==> src/rtl/control_sequencer.sv <==
// Fetch/execute control sequencer: latches an instruction word, then issues
// one cycle of registered PC/register/ALU strobes, with single-step and halt.
module control_sequencer (
    input  logic        clk,
    input  logic        rst,
    input  logic        start,
    input  logic        step_mode,
    input  logic        step,
    input  logic [6:0]  opcode,
    input  logic        alu_zero,
    input  logic        alu_neg,
    output logic        pc_inc,
    output logic        pc_load,
    output logic        la,
    output logic        lb,
    output logic [2:0]  alu_s,
    output logic        sb_lit,
    output logic [2:0]  state,
    output logic        halted,
    output logic [15:0] instr_count
);

    typedef enum logic [2:0] {
        ST_IDLE  = 3'd0,
        ST_FETCH = 3'd1,
        ST_EXEC  = 3'd2,
        ST_PAUSE = 3'd3,
        ST_HALT  = 3'd4
    } state_t;

    localparam logic [2:0] CLS_LA   = 3'd0;
    localparam logic [2:0] CLS_LB   = 3'd1;
    localparam logic [2:0] CLS_JMP  = 3'd2;
    localparam logic [2:0] CLS_JEQ  = 3'd3;
    localparam logic [2:0] CLS_JLT  = 3'd4;
    localparam logic [2:0] CLS_NOP5 = 3'd5;
    localparam logic [2:0] CLS_NOP6 = 3'd6;
    localparam logic [2:0] CLS_HALT = 3'd7;

    state_t      state_r;
    logic [6:0]  ir_r;
    logic        z_r;
    logic        n_r;
    logic [3:0]  unused_ir_s;

    // Strobe vector {pc_inc, pc_load, la, lb, alu_s[2:0], sb_lit} for one word.
    function automatic logic [7:0] decode_strobes(input logic [6:0] word,
                                                  input logic       z,
                                                  input logic       n);
        logic inc_v;
        logic load_v;
        logic la_v;
        logic lb_v;
        inc_v  = 1'b0;
        load_v = 1'b0;
        la_v   = 1'b0;
        lb_v   = 1'b0;
        case (word[6:4])
            CLS_LA:   begin la_v = 1'b1; inc_v = 1'b1; end
            CLS_LB:   begin lb_v = 1'b1; inc_v = 1'b1; end
            CLS_JMP:  load_v = 1'b1;
            CLS_JEQ:  begin load_v = z; inc_v = ~z; end
            CLS_JLT:  begin load_v = n; inc_v = ~n; end
            CLS_NOP5: inc_v = 1'b1;
            CLS_NOP6: inc_v = 1'b1;
            CLS_HALT: inc_v = 1'b0;
            default:  inc_v = 1'b0;
        endcase
        return {inc_v, load_v, la_v, lb_v, word[3:1], word[0]};
    endfunction

    assign state       = state_r;
    // Only the class field drives sequencing; the operand bits reach the
    // outputs through the strobes registered at the fetch edge.
    assign unused_ir_s = ir_r[3:0];

    // Sequencer state, instruction register, flags, retire count and strobes.
    always_ff @(posedge clk) begin
        if (rst) begin
            state_r     <= ST_IDLE;
            ir_r        <= 7'd0;
            z_r         <= 1'b0;
            n_r         <= 1'b0;
            instr_count <= 16'd0;
            pc_inc      <= 1'b0;
            pc_load     <= 1'b0;
            la          <= 1'b0;
            lb          <= 1'b0;
            alu_s       <= 3'd0;
            sb_lit      <= 1'b0;
            halted      <= 1'b0;
        end else begin
            pc_inc  <= 1'b0;
            pc_load <= 1'b0;
            la      <= 1'b0;
            lb      <= 1'b0;
            alu_s   <= 3'd0;
            sb_lit  <= 1'b0;
            halted  <= 1'b0;
            case (state_r)
                ST_IDLE: begin
                    if (start) begin
                        state_r <= ST_FETCH;
                    end else begin
                        state_r <= ST_IDLE;
                    end
                end
                ST_FETCH: begin
                    // EXEC strobes are registered from the very word latched
                    // into ir, so later opcode changes cannot reach them.
                    ir_r <= opcode;
                    {pc_inc, pc_load, la, lb, alu_s, sb_lit} <= decode_strobes(opcode, z_r, n_r);
                    state_r <= ST_EXEC;
                end
                ST_EXEC: begin
                    instr_count <= instr_count + 16'd1;
                    if (ir_r[6:4] == CLS_LA || ir_r[6:4] == CLS_LB) begin
                        z_r <= alu_zero;
                        n_r <= alu_neg;
                    end else begin
                        z_r <= z_r;
                        n_r <= n_r;
                    end
                    if (ir_r[6:4] == CLS_HALT) begin
                        state_r <= ST_HALT;
                        halted  <= 1'b1;
                    end else if (step_mode) begin
                        state_r <= ST_PAUSE;
                    end else begin
                        state_r <= ST_FETCH;
                    end
                end
                ST_PAUSE: begin
                    if (step) begin
                        state_r <= ST_FETCH;
                    end else begin
                        state_r <= ST_PAUSE;
                    end
                end
                ST_HALT: begin
                    state_r <= ST_HALT;
                    halted  <= 1'b1;
                end
                default: begin
                    state_r <= ST_IDLE;
                end
            endcase
        end
    end

endmodule

==> config.mk <==
export PLATFORM = ihp-sg13g2
export DESIGN_NAME = control_sequencer
export DESIGN_NICKNAME = d
export VERILOG_FILES = /design/src/rtl/control_sequencer.sv
export SDC_FILE = /design/constraint.sdc
export NUM_CORES = 1
export LEC_CHECK = 0
export BUFFER_PORTS_ARGS = -buffer_cell sg13g2_buf_2
export CAP_MARGIN = 30
export CORE_MARGIN = 30
export CORE_UTILIZATION = 50
export CTS_BUF_LIST = sg13g2_buf_2 sg13g2_buf_4 sg13g2_buf_8
export DETAILED_ROUTE_END_ITERATION = 10
export GPL_ROUTABILITY_DRIVEN = 0
export HOLD_SLACK_MARGIN = 0.1
export PLACE_DENSITY = 0.79
export SYNTH_ARGS = -nofsm -noshare
export SYNTH_HDL_FRONTEND = slang
export SYNTH_SLANG_ARGS = --single-unit
==> constraint.sdc <==
create_clock -name clk -period 1.3 [get_ports clk]
set_clock_uncertainty 0.15 [all_clocks]
set_input_delay 0.26 -clock clk [delete_from_list [all_inputs] [get_ports clk]]
set_output_delay 0.26 -clock clk [all_outputs]
set_load 0.1 [all_outputs]
---- Yosys cells after proc, flatten, opt, wreduce, memory -nomap -nowiden ----
Index checks and enable logic that the tools add are counted.
storage, ports and cells
  output and inout port bits .............. 28
  flip-flop bits (word level) ............. 37
  bits of input ports ..................... 14
  logic and storage cells ................. 46
cells by class
  bitwise logic cells ..................... 3
  reduce and logical (&&, ||, !) cells .... 7
  eq/ne operators ......................... 12
  add/sub/neg operators ................... 1
  mux-type cells .......................... 11
operators by type and width
  operator               count
  $add 16x1->16 const B  1
  $eq 3x3->1 const B     5
  $pmux 3 s5             1
  $eq 3x2->1 const B     4
  $eq 3x1->1 const B     3
  $logic_not 3->1        3
  $pmux 1 s3             2
  $mux 1                 4
  $mux 2                 2
  $reduce_or 4->1        1
  $mux 3                 1
  $not 1->1              3
  $pmux 1 s2             1
  $reduce_and 2->1       1
  $reduce_or 2->1        1
  $logic_or 1x1->1       1

---- Depth between registers and ports, before layout ----
Gate-level depths: netlist of run 1.
  word-level depth ........................ 3
  depth in mapped cells ................... 6
  depth with buffers taken out ............ 4

---- Worst setup path before layout of run 1 ----
OpenSTA, ideal clock, no wires.
  kind .................................... reg2reg
  start ................................... register instr_count[0]
  end ..................................... register instr_count[12]
  required time ........................... 1.028 ns
  path slack .............................. -0.260 ns
  library setup time ...................... 0.122 ns
  cell stages (with the launch flop) ...... 6
  buffers on the path ..................... 1
  clock period less this slack ............ 1.560 ns
  arrival ................................. 1.288 ns
  cells stage by stage .................... dfrbpq_1 and4_1 nand4_1 buf_4 nor3_2 mux2_1
between the ends
  word-level cells in the longest chain between the ends .. 1
ends and longest elaborated chain
  what                    line  text
  start, declared         20    output logic [15:0] instr_count
  start signal, assigned  116   instr_count <= instr_count + 16'd1;
  $add 16x1->16           116
Every way passes these cells.
A chain may end at the register's enable or synchronous reset.

---- Final worst setup path of run 1 ----
Ends and elaborated chain as after synthesis.

==> summary.md, run 1 <==
| Metric | Value |
|---|---|
| Total die area | 0.01868 mm2 |
| CP Cell Sequence | and4_1 -> nand4_1 -> buf_4 -> buf_1 -> nor3_2 -> mux2_1 |
| Largest net degree at the start of global routing | 9 |
| Max stage delay on crit path | 220 ps |
| Synth area leaders | dfrbpq_1 55%, nor2_1 5.2%, mux2_1 3.7% |
| Clock Latency Late Sink | 220 ps |
| H-tree level count | 3 |
| CP endpoint kind | flip-flop |
| YS warnings | 1 |
| Worst EP required | 1260 ps |
| Xor/xnor cell area share of the yosys netlist | 3.951% |
| Grt ovf | 0 |
| Tcrit/Tclk final | 95.33% |
| FILL cells | 292 |
| Post-Syn Area | 0.002939 mm2 |
| Max-slew violations | 0 |
| Count of cell types in the netlist | 30 |
| Top post-synthesis cells by count | 33 x dfrbpq_1, 21 x nor2_1, 13 x nand2_1, 10 x nor3_1 |
| Inst Count DP | 247 |
| Initial antenna violation count | 0 |
| Slew @ Worst Pin | 228.5 ps |
| Area share of the largest cell type after synthesis | 55.00% |
| Worst path slowest cell | dfrbpq_2 |
| Nets | 285 |
| Type of the worst min-delay path | in2reg |
| CTS tree | done |
| DR vias/cell | 5.105 |
| Post-synthesis register bit count | 33 |
| Crit Path Class | reg2reg |
| FF-to-FF setup slack | 60 ps |
| Max rail drop VDD | 3897 uV |
| Antenna viol nets, final | 0 |
| Post-synthesis simple-gate area fraction | 27.78% |
| R2r worst-path depth | 6 |
| Yosys top cell by area | dfrbpq_1 |
| Hold depth | 4 |
| Total wire length | 6003 um |
| First-pass GRT wire length | 9072 um |
| Max capacitance violation total | 0 |
| Clock buffers created by TritonCTS | 9 |
| Drt pass-1 iters | 4 |
| Tap cell count | 0 |
| Area grow syn2layout | 35.00% |
| Clk buf depth | 2 |
| DRT iter0 DRCs | 66 |
| Clock slew at reported path FFs | 40 ps |
| Antenna cells | 0 |
| Startpoint types | flip-flop |
| RSZ-0062 raised after global routing | false |
| Crit Reg-Reg Startpoint | instr_count[0]$_SDFFE_PP0P_ |
| Die W | 136.7 um |
| Net Sw Power | 381.4 uW |
| Compound-gate portion of the synthesized area | 5.244% |
| Max Fclk | 806.9 MHz |
| Final setup fails | 0 |
| FP Rows | 20 |
| Most frequent cell after synthesis | dfrbpq_1 |
| Fraction of synthesized area in multiplexers | 3.704% |
| Final Hold Viols | 0 |
| DRC viols | 0 |
| Hold Startpoint | step |
| Layout cell share with drive strength beyond 1 | 25.36% |
| Sequential share of power | 66.9% |
| Hpwl dp | 4561 um |
| Clock power share | 24.9% |
| Pwr dens | 533.2 mW/mm2 |
| Vias | 1,409 |
| Switch share | 18.03% |
| Routed wire per std cell | 21.75 um |
| Post-layout minimum cycle time | 1239 ps |
| Core ar. | 0.005770 mm2 |
| Top Ports | 42 |
| Max-fanout violation count | 0 |
| Crit path arrival time | 1200 ps |
| Logic pwr share | 8.2% |
| Crit path buffers/inverters | 2 |
| GRT Util Overall | 4.639% |
| Root buffer cell | buf_4 |
| Main combinational cell family by area after synthesis | simple AND/OR/NAND/NOR gates |
| Avg Inst Size Synth | 17.60 um2 |
| PortBufs | 41 |
| Vias in the first global route | 1,428 |
| Pint | 1.734 mW |
| Status | completed |
| Ys flop type | dfrbpq_1 |
| RR Endpoint | instr_count[12]$_SDFFE_PP0P_ |
| Crit path max-delay family | simple AND/OR/NAND/NOR gates |
| Fin cells | 276 |
| Hold path endpoint | state[1]$_SDFF_PP0_ |
| Clock sinks | 33 |
| Slew HR | 90.89% |
| Crit Path Max Fanout | 8 |
| Sequential-to-total area share from yosys stat | 55.00% |
| Initial Util | 50.94% |
| Synth Instances | 167 |
| P_leak | 132.7 nW |
| Die height | 136.7 um |
| Setup TNS | 0 ps |
==> power by group through the flow <==
| stage | sequential [mW] | combinational, mW | clock (mW) |
|---|---|---|---|
| floorplan | 1.48 | 0.0636 | 0 |
| global placement | 1.43 | 0.148 | 0 |
| detailed placement | 1.43 | 0.150 | 0 |
| CTS | 1.42 | 0.171 | 0.545 |
| global route | 1.42 | 0.187 | 0.584 |
| finish | 1.42 | 0.173 | 0.527 |
==> registers in the layout, indices dropped and copies added (netlist names) <==
name	cells
instr_count	16
alu_s	3
ir_r	3
state	3
halted	1
la	1
lb	1
n_r	1
pc_inc	1
pc_load	1
sb_lit	1
z_r	1
==> what timing repair did <==
action,4_1_cts,5_1_grt
setup buffers,0,2
endpoints found under the setup margin,0,3
hold endpoints to repair,11,0
hold buffers,11,0
gates resized for setup,0,1
==> metal layers <==
metal | part of all wire, % | vias up | track usage, % | wire [um]
Metal4 | 2.4 | 0 | 0 | 143
Metal2 | 54 | 603 | 12.26 | 3265
Metal3 | 43 | 35 | 6.927 | 2595
Metal5 | 0 | - | 0 | 0
Metal1 | - | 771 | - | -
==> layout by cell type, fill, tap and decap left out, types with 2 or more instances in the layout <==
cell,synthesis,layout
a21oi_1,5,5
a22oi_1,2,2
and2_1,6,6
buf_1,4,14
buf_2,1,41
buf_4,1,11
dfrbpq_1,33,21
dfrbpq_2,0,12
dlygate4sd3_1,0,11
inv_1,8,15
mux2_1,6,6
nand2_1,13,13
nand2b_1,5,5
nand3_1,7,7
nand4_1,4,4
nor2_1,21,21
nor2b_1,5,5
nor2b_2,2,2
nor3_1,10,10
nor3_2,3,3
nor4_1,3,3
o21ai_1,8,8
or2_1,3,3
or4_1,3,3
tiehi,1,33
xnor2_1,4,4
xor2_1,4,4
==> how the worst max path moves through the flow <==
stage | from | endpoint | slack (ps) | cells past startpoint
floorplan | instr_count[0]$_SDFFE_PP0P_ | instr_count[12]$_SDFFE_PP0P_ | -70 | 5
global placement | instr_count[0]$_SDFFE_PP0P_ | instr_count[10]$_SDFFE_PP0P_ | 100 | 6
detailed placement | instr_count[0]$_SDFFE_PP0P_ | instr_count[8]$_SDFFE_PP0P_ | 90 | 6
CTS | state[2]$_SDFF_PP0_ | state[2] | 40 | 2
global route | instr_count[0]$_SDFFE_PP0P_ | instr_count[8]$_SDFFE_PP0P_ | 0.1 | 6
finish | instr_count[0]$_SDFFE_PP0P_ | instr_count[12]$_SDFFE_PP0P_ | 60 | 6
==> worst min-delay path: cells and delay by family <==
kind                   cells  cell delay [ps]
AO/OA/AOI/OAI              1               60
buffers and inverters      1               50
AND/OR/NAND/NOR            2              100
==> logic make-up (layout without fill, tap and decap cells) <==
| logic type | count (synthesis) | in the layout |
|---|---|---|
| other | 1 | 33 |
| xor gates and xnor gates | 8 | 8 |
| AOI/OAI and AO/OA | 16 | 16 |
| buffers and inverters | 15 | 92 |
| and+or+nand+nor | 88 | 88 |
| DFF | 33 | 33 |
| muxes | 6 | 6 |
==> area by class of cell <==
type | instances | area [um2] | area share, %
Timing Repair Buffer | 68 | 682.2 | 17.19
Multi-Input combinational cell | 118 | 1196 | 30.13
Clock buffer | 9 | 130.6 | 3.292
Sequential cell | 33 | 1638 | 41.29
Tie cell | 33 | 239.5 | 6.036
Inverter | 8 | 43.55 | 1.097
Clock inverter | 7 | 38.10 | 0.9602
==> per-stage QoR <==
| stage | worst slack [ps] | hold WS, ps | util [%] | total power [mW] | instance area, um2 |
|---|---|---|---|---|---|
| floorplan | -70.25 | 133.5 | - | 1.542 | 3193 |
| global placement | 101.3 | 149.5 | 62.39 | 1.579 | 3600 |
| detailed placement | 85.30 | 149.5 | 62.39 | 1.582 | 3600 |
| CTS | 39.35 | 112.9 | 68.43 | 2.131 | 3948 |
| global route | 0.1272 | 138.9 | 68.77 | 2.187 | 3968 |
| finish | 60.65 | 131.2 | 68.77 | 2.116 | 3968 |
Power figures use the tool's default switching activity.
==> run 2, diff against run 1 <==
--- a/config.mk
+++ b/config.mk
@@ -11,3 +11,3 @@
 export CORE_UTILIZATION = 50
-export CTS_BUF_LIST = sg13g2_buf_2 sg13g2_buf_4 sg13g2_buf_8
+export CTS_BUF_LIST = sg13g2_buf_4 sg13g2_buf_8
 export DETAILED_ROUTE_END_ITERATION = 10
==> constraint.sdc (replaced) <==
create_clock -name clk -period 1.3 [get_ports clk]
set_clock_uncertainty 0.15 [all_clocks]
set_input_delay 0.065 -clock clk [delete_from_list [all_inputs] [get_ports clk]]
set_output_delay 0.065 -clock clk [all_outputs]
set_load 0.1 [all_outputs]
==> run 2 against run 1 <==
Net effect:
- combinational power up 3%
- non-clock buffer count grew 3
- clock-buffer cell count is the same
- cell area grew 1.2%
- sequential power barely moved
- via count down 0.57%
- power decreased by 0.15%
- largest cell class unchanged
- register-to-register slack about the same
- final cell count increased by 1.1%
==> summary.md, run 2 (synthesis results as in run 1) <==
| Metric | Value |
|---|---|
| Nets | 288 (was 285) |
| FP Rows | 20 (unchanged) |
| CP Cell Sequence | nand3_1 -> or2_1 -> a22oi_1 -> nor3_1 -> dlygate4sd3_1 (was and4_1 -> nand4_1 -> buf_4 -> buf_1 -> nor3_2 -> mux2_1) |
| Vias in the first global route | 1,442 (was 1,428) |
| Crit Path Class | reg2reg (unchanged) |
| H-tree level count | 3 (unchanged) |
| DRC viols | 0 (unchanged) |
| Metal2 WL | 3265 um (unchanged) |
| DR vias/cell | 5.022 (was 5.105) |
| CP endpoint kind | flip-flop (unchanged) |
| Reg with most FFs | instr_count (unchanged) |
| Post-route cell area | 0.004017 mm2 (was 0.003968 mm2) |
| Type of the worst min-delay path | reg2reg (was in2reg) |
| Top Ports | 42 (unchanged) |
| Clock Latency Late Sink | 220 ps (about the same) |
| Crit Path Max Fanout | 4 (was 8) |
| Commonest non-fill, non-tap cell in the layout | buf_2 (unchanged) |
| Max rail drop VDD | 5691 uV (was 3897 uV) |
| Max capacitance violation total | 0 (unchanged) |
| Top Metal Used | Metal4 (unchanged) |
| R2r worst-path depth | 5 (was 6) |
| Slew HR | 91.02% (was 90.89%) |
| FILL cells | 290 (was 292) |
| Hold Startpoint | state[0]$_SDFF_PP0_ (was step) |
| Final Hold Viols | 0 (unchanged) |
| FF-to-FF setup slack | 60 ps (about the same) |
| Clk buf depth | 2 (unchanged) |
| RR Endpoint | state[0]$_SDFF_PP0_ (was instr_count[12]$_SDFFE_PP0P_) |
| Crit. Startpoint | ir_r[6]$_SDFFE_PP0P_ (was instr_count[0]$_SDFFE_PP0P_) |
| Routed wire per std cell | 20.99 um (was 21.75 um) |
| Startpoint types | flip-flop (unchanged) |
| Worst path slowest cell | dlygate4sd3_1 (was dfrbpq_2) |
| Detail Route Metal4 WL | 143 um (unchanged) |
| Max stage delay on crit path | 380 ps (was 220 ps) |
| Largest net degree at the start of global routing | 9 (unchanged) |
| Area grow syn2layout | 36.67% (was 35.00%) |
| First-pass GRT wire length | 8992 um (was 9072 um) |
| Crit Reg-Reg Startpoint | ir_r[6]$_SDFFE_PP0P_ (was instr_count[0]$_SDFFE_PP0P_) |
| Fin util | 69.62% (was 68.77%) |
| DRT iter0 DRCs | 101 (was 66) |
| Status | completed (unchanged) |
| Most frequent cells in the layout | 43 x buf_2, 33 x tiehi, 21 x dfrbpq_1 (was 41 x buf_2, 33 x tiehi, 21 x nor2_1, 21 x dfrbpq_1, 15 x inv_1) |
| Total die area | 0.01868 mm2 (unchanged) |
| Pwr dens | 525.9 mW/mm2 (was 533.2 mW/mm2) |
| Max-fanout violation count | 0 (unchanged) |
| GRT Util Overall | 4.550% (was 4.639%) |
| Post-layout minimum cycle time | 1241 ps (was 1239 ps) |
| Final setup fails | 0 (unchanged) |
| P_leak | 129.2 nW (was 132.7 nW) |
| Max reg flops | 16 (unchanged) |
| Initial Util | 50.94% (unchanged) |
| Hpwl dp | 4505 um (was 4561 um) |
| Worst EP required | 1260 ps (about the same) |
| Layout cell share with drive strength beyond 1 | 25.81% (was 25.36%) |
| Clock sinks | 33 (unchanged) |
| Clock slew at reported path FFs | 40 ps (about the same) |
| Die height | 136.7 um (unchanged) |
| Initial antenna violation count | 0 (unchanged) |
| Tap cell count | 0 (unchanged) |
| Total wire length | 5856 um (was 6003 um) |
| CTS tree | done (unchanged) |
| Tcrit/Tclk final | 95.49% (was 95.33%) |
| PortBufs | 41 (unchanged) |
| Vias | 1,401 (was 1,409) |
| Core ar. | 0.005770 mm2 (unchanged) |
| Slew @ Worst Pin | 225.3 ps (was 228.5 ps) |
| Drt pass-1 iters | 4 (unchanged) |
| Area of placed instances | 0.003611 mm2 (was 0.003600 mm2) |
| Grt ovf | 0 (unchanged) |
| RSZ-0062 raised after global routing | true (was false) |
| Routed wl Metal3 | 2447 um (was 2595 um) |
| Root buffer cell | buf_4 (unchanged) |
| Antenna viol nets, final | 0 (unchanged) |
| Crit path arrival time | 1200 ps (about the same) |
| Max Fclk | 805.5 MHz (was 806.9 MHz) |
| Antenna cells | 0 (unchanged) |
| Clock buffers created by TritonCTS | 9 (unchanged) |
| Die W | 136.7 um (unchanged) |
| Worst Setup EP | state[0]$_SDFF_PP0_ (was instr_count[12]$_SDFFE_PP0P_) |
| Max-slew violations | 0 (unchanged) |
-- run 2: worst max-delay path, delay by kind of cell, from the launching register on --
family	cells	cell delay (ps)
buffers and inverters	1	380
AOI/OAI and AO/OA	1	80
and+or+nand+nor	3	290
DFF	1	230
-- run 2: per-stage QoR --
step	instances	TNS [ps]	setup WS [ps]	hold WS [ps]	power, mW
2_1_floorplan	199	-246.3	-70.25	-25.60	1.542
3_3_place_gp	249	0	111.6	66.46	1.579
3_5_place_dp	249	0	63.38	68.66	1.582
4_1_cts	279	0	48.73	163.2	2.125
5_1_grt	279	-0.7679	-0.7679	179.6	2.187
6_report	279	0	58.59	162.6	2.112
-- run 2: layer usage --
layer   vias up  track usage [%]
Metal2      592            12.41
Metal4        0                0
Metal3       29            6.499
Metal5        -                0
Metal1      780                -
-- run 2: repair_timing --
action | in CTS | in global routing
hold buffers | 14 | 0
endpoints found under the hold margin | 27 | 0
setup buffers | 0 | 0
resized for setup | 0 | 2
endpoints found under the setup margin | 0 | 6
-- run 2: worst min path at each step --
stage,to,depth (start not counted)
2_1_floorplan,la$_SDFF_PP0_,1
3_3_place_gp,alu_s[1]$_SDFF_PP0_,2
3_5_place_dp,alu_s[1]$_SDFF_PP0_,2
4_1_cts,state[2]$_SDFF_PP0_,1
5_1_grt,state[2]$_SDFF_PP0_,1
6_report,state[2]$_SDFF_PP0_,1
-- run 2: report_power, final --
group	internal [mW]	switching, mW
registers	1.40	0.0133
clock network	0.269	0.248
logic	0.0674	0.111
total	1.74	0.372
-- run 2: layout make-up --
cell class,count,area [um2],share of cell area (%)
clock buffers,9,130.6,3.252
clock inverters,7,38.10,0.9485
inverters,8,43.55,1.084
multi-input cells,118,1199,29.86
flip-flops and latches,33,1638,40.79
tie cells,33,239.5,5.962
repair buffers,71,727.6,18.11
==> run 3, diff against run 2 <==
Settings changed: CELL_PAD_IN_SITES_DETAIL_PLACEMENT set to 1, CELL_PAD_IN_SITES_GLOBAL_PLACEMENT set to 1, CORE_UTILIZATION 50 to 39, PLACE_DENSITY 0.79 to unset, PLACE_DENSITY_LB_ADDON set to 0.1.
==> run 3 against run 2 <==
Net effect:
- cell area is 0.36% higher
- fmax decreased by 0.79%
- highest routed layer unchanged
- routed wire length grew 7.7%
==> summary.md, run 3 (synthesis results as in run 1) <==
| Metric | Value |
|---|---|
| Status | completed (unchanged) |
| Max-fanout violation count | 0 (unchanged) |
| FF/Latch Area | 0.001638 mm2 (unchanged) |
| Hold depth | 1 (unchanged) |
| First-pass GRT wire length | 9842 um (was 8992 um) |
| Max capacitance violation total | 0 (unchanged) |
| GRT Util Overall | 4.133% (was 4.550%) |
| Footprint of the multi-input gates | 0.001196 mm2 (was 0.001199 mm2) |
| Max reg flops | 16 (unchanged) |
| Clock Latency Late Sink | 220 ps (about the same) |
| Clock buffers created by TritonCTS | 9 (unchanged) |
| P_leak | 186.3 nW (was 129.2 nW) |
| Post-route cell area | 0.004032 mm2 (was 0.004017 mm2) |
| Antenna viol nets, final | 0 (unchanged) |
| Commonest non-fill, non-tap cell in the layout | buf_2 (unchanged) |
| FILL cells | 503 (was 290) |
| Total wire length | 6307 um (was 5856 um) |
| Metal4 global-route usage | 0% (unchanged) |
| Die height | 146.8 um (was 136.7 um) |
| Tap cell count | 0 (unchanged) |
| Crit Reg-Reg Startpoint | instr_count[3]$_SDFFE_PP0P_ (was ir_r[6]$_SDFFE_PP0P_) |
| Switch share | 17.79% (was 17.62%) |
| CP Cell Sequence | dlygate4sd3_1 -> buf_2 -> buf_1 -> nor3_1 -> dlygate4sd3_1 (was nand3_1 -> or2_1 -> a22oi_1 -> nor3_1 -> dlygate4sd3_1) |
| Tcrit/Tclk final | 96.25% (was 95.49%) |
| Slew @ Worst Pin | 278.3 ps (was 225.3 ps) |
| RSZ-0062 raised after global routing | true (unchanged) |
| DRT iter0 DRCs | 73 (was 101) |
| Crit path max-delay family | buffers and inverters (unchanged) |
| Hpwl dp | 5001 um (was 4505 um) |
| Vias | 1,444 (was 1,401) |
| Worst path slowest cell | dlygate4sd3_1 (unchanged) |
| Worst EP required | 1260 ps (about the same) |
| Die W | 146.8 um (was 136.7 um) |
| Post-layout minimum cycle time | 1251 ps (was 1241 ps) |
| Final Hold Viols | 0 (unchanged) |
| Sequential share of power | 66.8% (was 67.1%) |
| Clk buf depth | 2 (unchanged) |
| Type of the worst min-delay path | reg2reg (unchanged) |
| Fin cells | 281 (was 279) |
| Core ar. | 0.007185 mm2 (was 0.005770 mm2) |
| Area grow syn2layout | 37.16% (was 36.67%) |
| Layout cell share with drive strength beyond 1 | 24.91% (was 25.81%) |
| Startpoint types | primary input (was flip-flop) |
| Hold path endpoint | state[2]$_SDFF_PP0_ (unchanged) |
| Net Sw Power | 376.9 uW (was 372.2 uW) |
| Fin util | 56.11% (was 69.62%) |
| Grt ovf | 0 (unchanged) |
| R2r worst-path depth | 6 (was 5) |
| Max-slew violations | 0 (unchanged) |
| Pint | 1.741 mW (was 1.740 mW) |
| Max Fclk | 799.2 MHz (was 805.5 MHz) |
| Area of placed instances | 0.003607 mm2 (was 0.003611 mm2) |
| Design Power | 2.118 mW (was 2.112 mW) |
| Antenna cells | 0 (unchanged) |
| Hold Startpoint | state[0]$_SDFF_PP0_ (unchanged) |
| Routed wire per std cell | 22.44 um (was 20.99 um) |
| Initial antenna violation count | 0 (unchanged) |
| Clock slew at reported path FFs | 40 ps (about the same) |
| Nets | 290 (was 288) |
| FP Rows | 22 (was 20) |
| FF-to-FF setup slack | 60 ps (about the same) |
| DR vias/cell | 5.139 (was 5.022) |
| Max stage delay on crit path | 380 ps (about the same) |
| Final setup fails | 0 (unchanged) |
| PortBufs | 41 (unchanged) |
| Vias in the first global route | 1,544 (was 1,442) |
| Drt pass-1 iters | 4 (unchanged) |
| Largest net degree at the start of global routing | 9 (unchanged) |
| Crit path buffers/inverters | 4 (was 1) |
| Total die area | 0.02155 mm2 (was 0.01868 mm2) |
| Inst Count DP | 248 (was 249) |
| Most crowded layer after global routing | Metal2 (unchanged) |
| Logic pwr share | 8.7% (was 8.5%) |
| H-tree level count | 3 (unchanged) |
| Max rail drop VDD | 6735 uV (was 5691 uV) |
| RR Endpoint | instr_count[15]$_SDFFE_PP0P_ (was state[0]$_SDFF_PP0_) |
| Crit Path Max Fanout | 8 (was 4) |
| Pwr dens | 525.4 mW/mm2 (was 525.9 mW/mm2) |
| Crit-path most repeated cell | dlygate4sd3_1 |
| Most frequent cells in the layout | 41 x buf_2, 33 x tiehi, 21 x nor2_1, 21 x dfrbpq_1, 16 x buf_1 (was 43 x buf_2, 33 x tiehi, 21 x dfrbpq_1) |
| Metal3 GRT Util | 6.231% (was 6.499%) |
| DRC viols | 0 (unchanged) |
| Reg with most FFs | instr_count (unchanged) |
| CP endpoint kind | flip-flop (unchanged) |
| Root buffer cell | buf_4 (unchanged) |
| Slew HR | 88.90% (was 91.02%) |
| Clock power share | 24.5% (about the same) |
| Crit path arrival time | 1210 ps (was 1200 ps) |
| Metal2 usage | 10.82% (was 12.41%) |
| Top Ports | 42 (unchanged) |
| CTS tree | done (unchanged) |
| Clock sinks | 33 (unchanged) |
| Crit Path Class | in2reg (was reg2reg) |
| Initial Util | 40.91% (was 50.94%) |
==> run 3: cell types whose count changed in the layout (fill, tap and decap cells not counted), sizes merged <==
cell and delta:
buf +2
==> run 3: what timing repair did <==
item	in CTS	in global routing
setup endpoints to repair	0	6
gates resized for setup	0	1
endpoints found under the hold margin	20	0
hold buffers	14	0
setup buffers	0	3
==> run 3: per-stage QoR <==
stage / hold slack [ps] / setup TNS (ps) / setup slack, ps
floorplan: -25.60 / -246.3 / -70.25
global placement: 67.82 / 0 / 67.33
detailed placement: 66.81 / 0 / 52.39
CTS: 160.5 / 0 / 5.489
global route: 169.9 / -16.25 / -8.365
finish: 159.7 / 0 / 48.70
==> run 3: final cells by class <==
| type | instances | share of cell area, % |
|---|---|---|
| clock inverter | 7 | 0.9451 |
| multi-input combinational | 118 | 29.66 |
| inverter | 8 | 1.080 |
| tie | 33 | 5.941 |
| sequential | 33 | 40.64 |
| timing repair buffer | 73 | 18.50 |
| clock buffer | 9 | 3.240 |
==> run 3: worst max path at each step <==
stage,slack (ps),from,to,cells past startpoint
final,50,rst,state[0]$_SDFF_PP0_,5
after global routing,-8,instr_count[3]$_SDFFE_PP0P_,instr_count[14]$_SDFFE_PP0P_,6
after CTS,5,instr_count[4]$_SDFFE_PP0P_,instr_count[15]$_SDFFE_PP0P_,6
after detailed placement,50,instr_count[4]$_SDFFE_PP0P_,instr_count[15]$_SDFFE_PP0P_,6
after global placement,70,instr_count[4]$_SDFFE_PP0P_,instr_count[15]$_SDFFE_PP0P_,6
after floorplan,-70,instr_count[0]$_SDFFE_PP0P_,instr_count[12]$_SDFFE_PP0P_,5
==> run 3: power by group through the flow <==
stage	Clock, mW	Sequential (mW)	Combinational [mW]
detailed placement	0	1.43	0.158
floorplan	0	1.48	0.0636
finish	0.519	1.41	0.185
global placement	0	1.43	0.153
CTS	0.537	1.41	0.185
global route	0.578	1.41	0.202
==> run 3: metal layers <==
metal	wire (um)	vias to the layer above	share of wire, %
Metal5	0	-	0
Metal1	-	784	-
Metal3	2631	10	42
Metal2	3623	650	57
Metal4	52	0	0.82
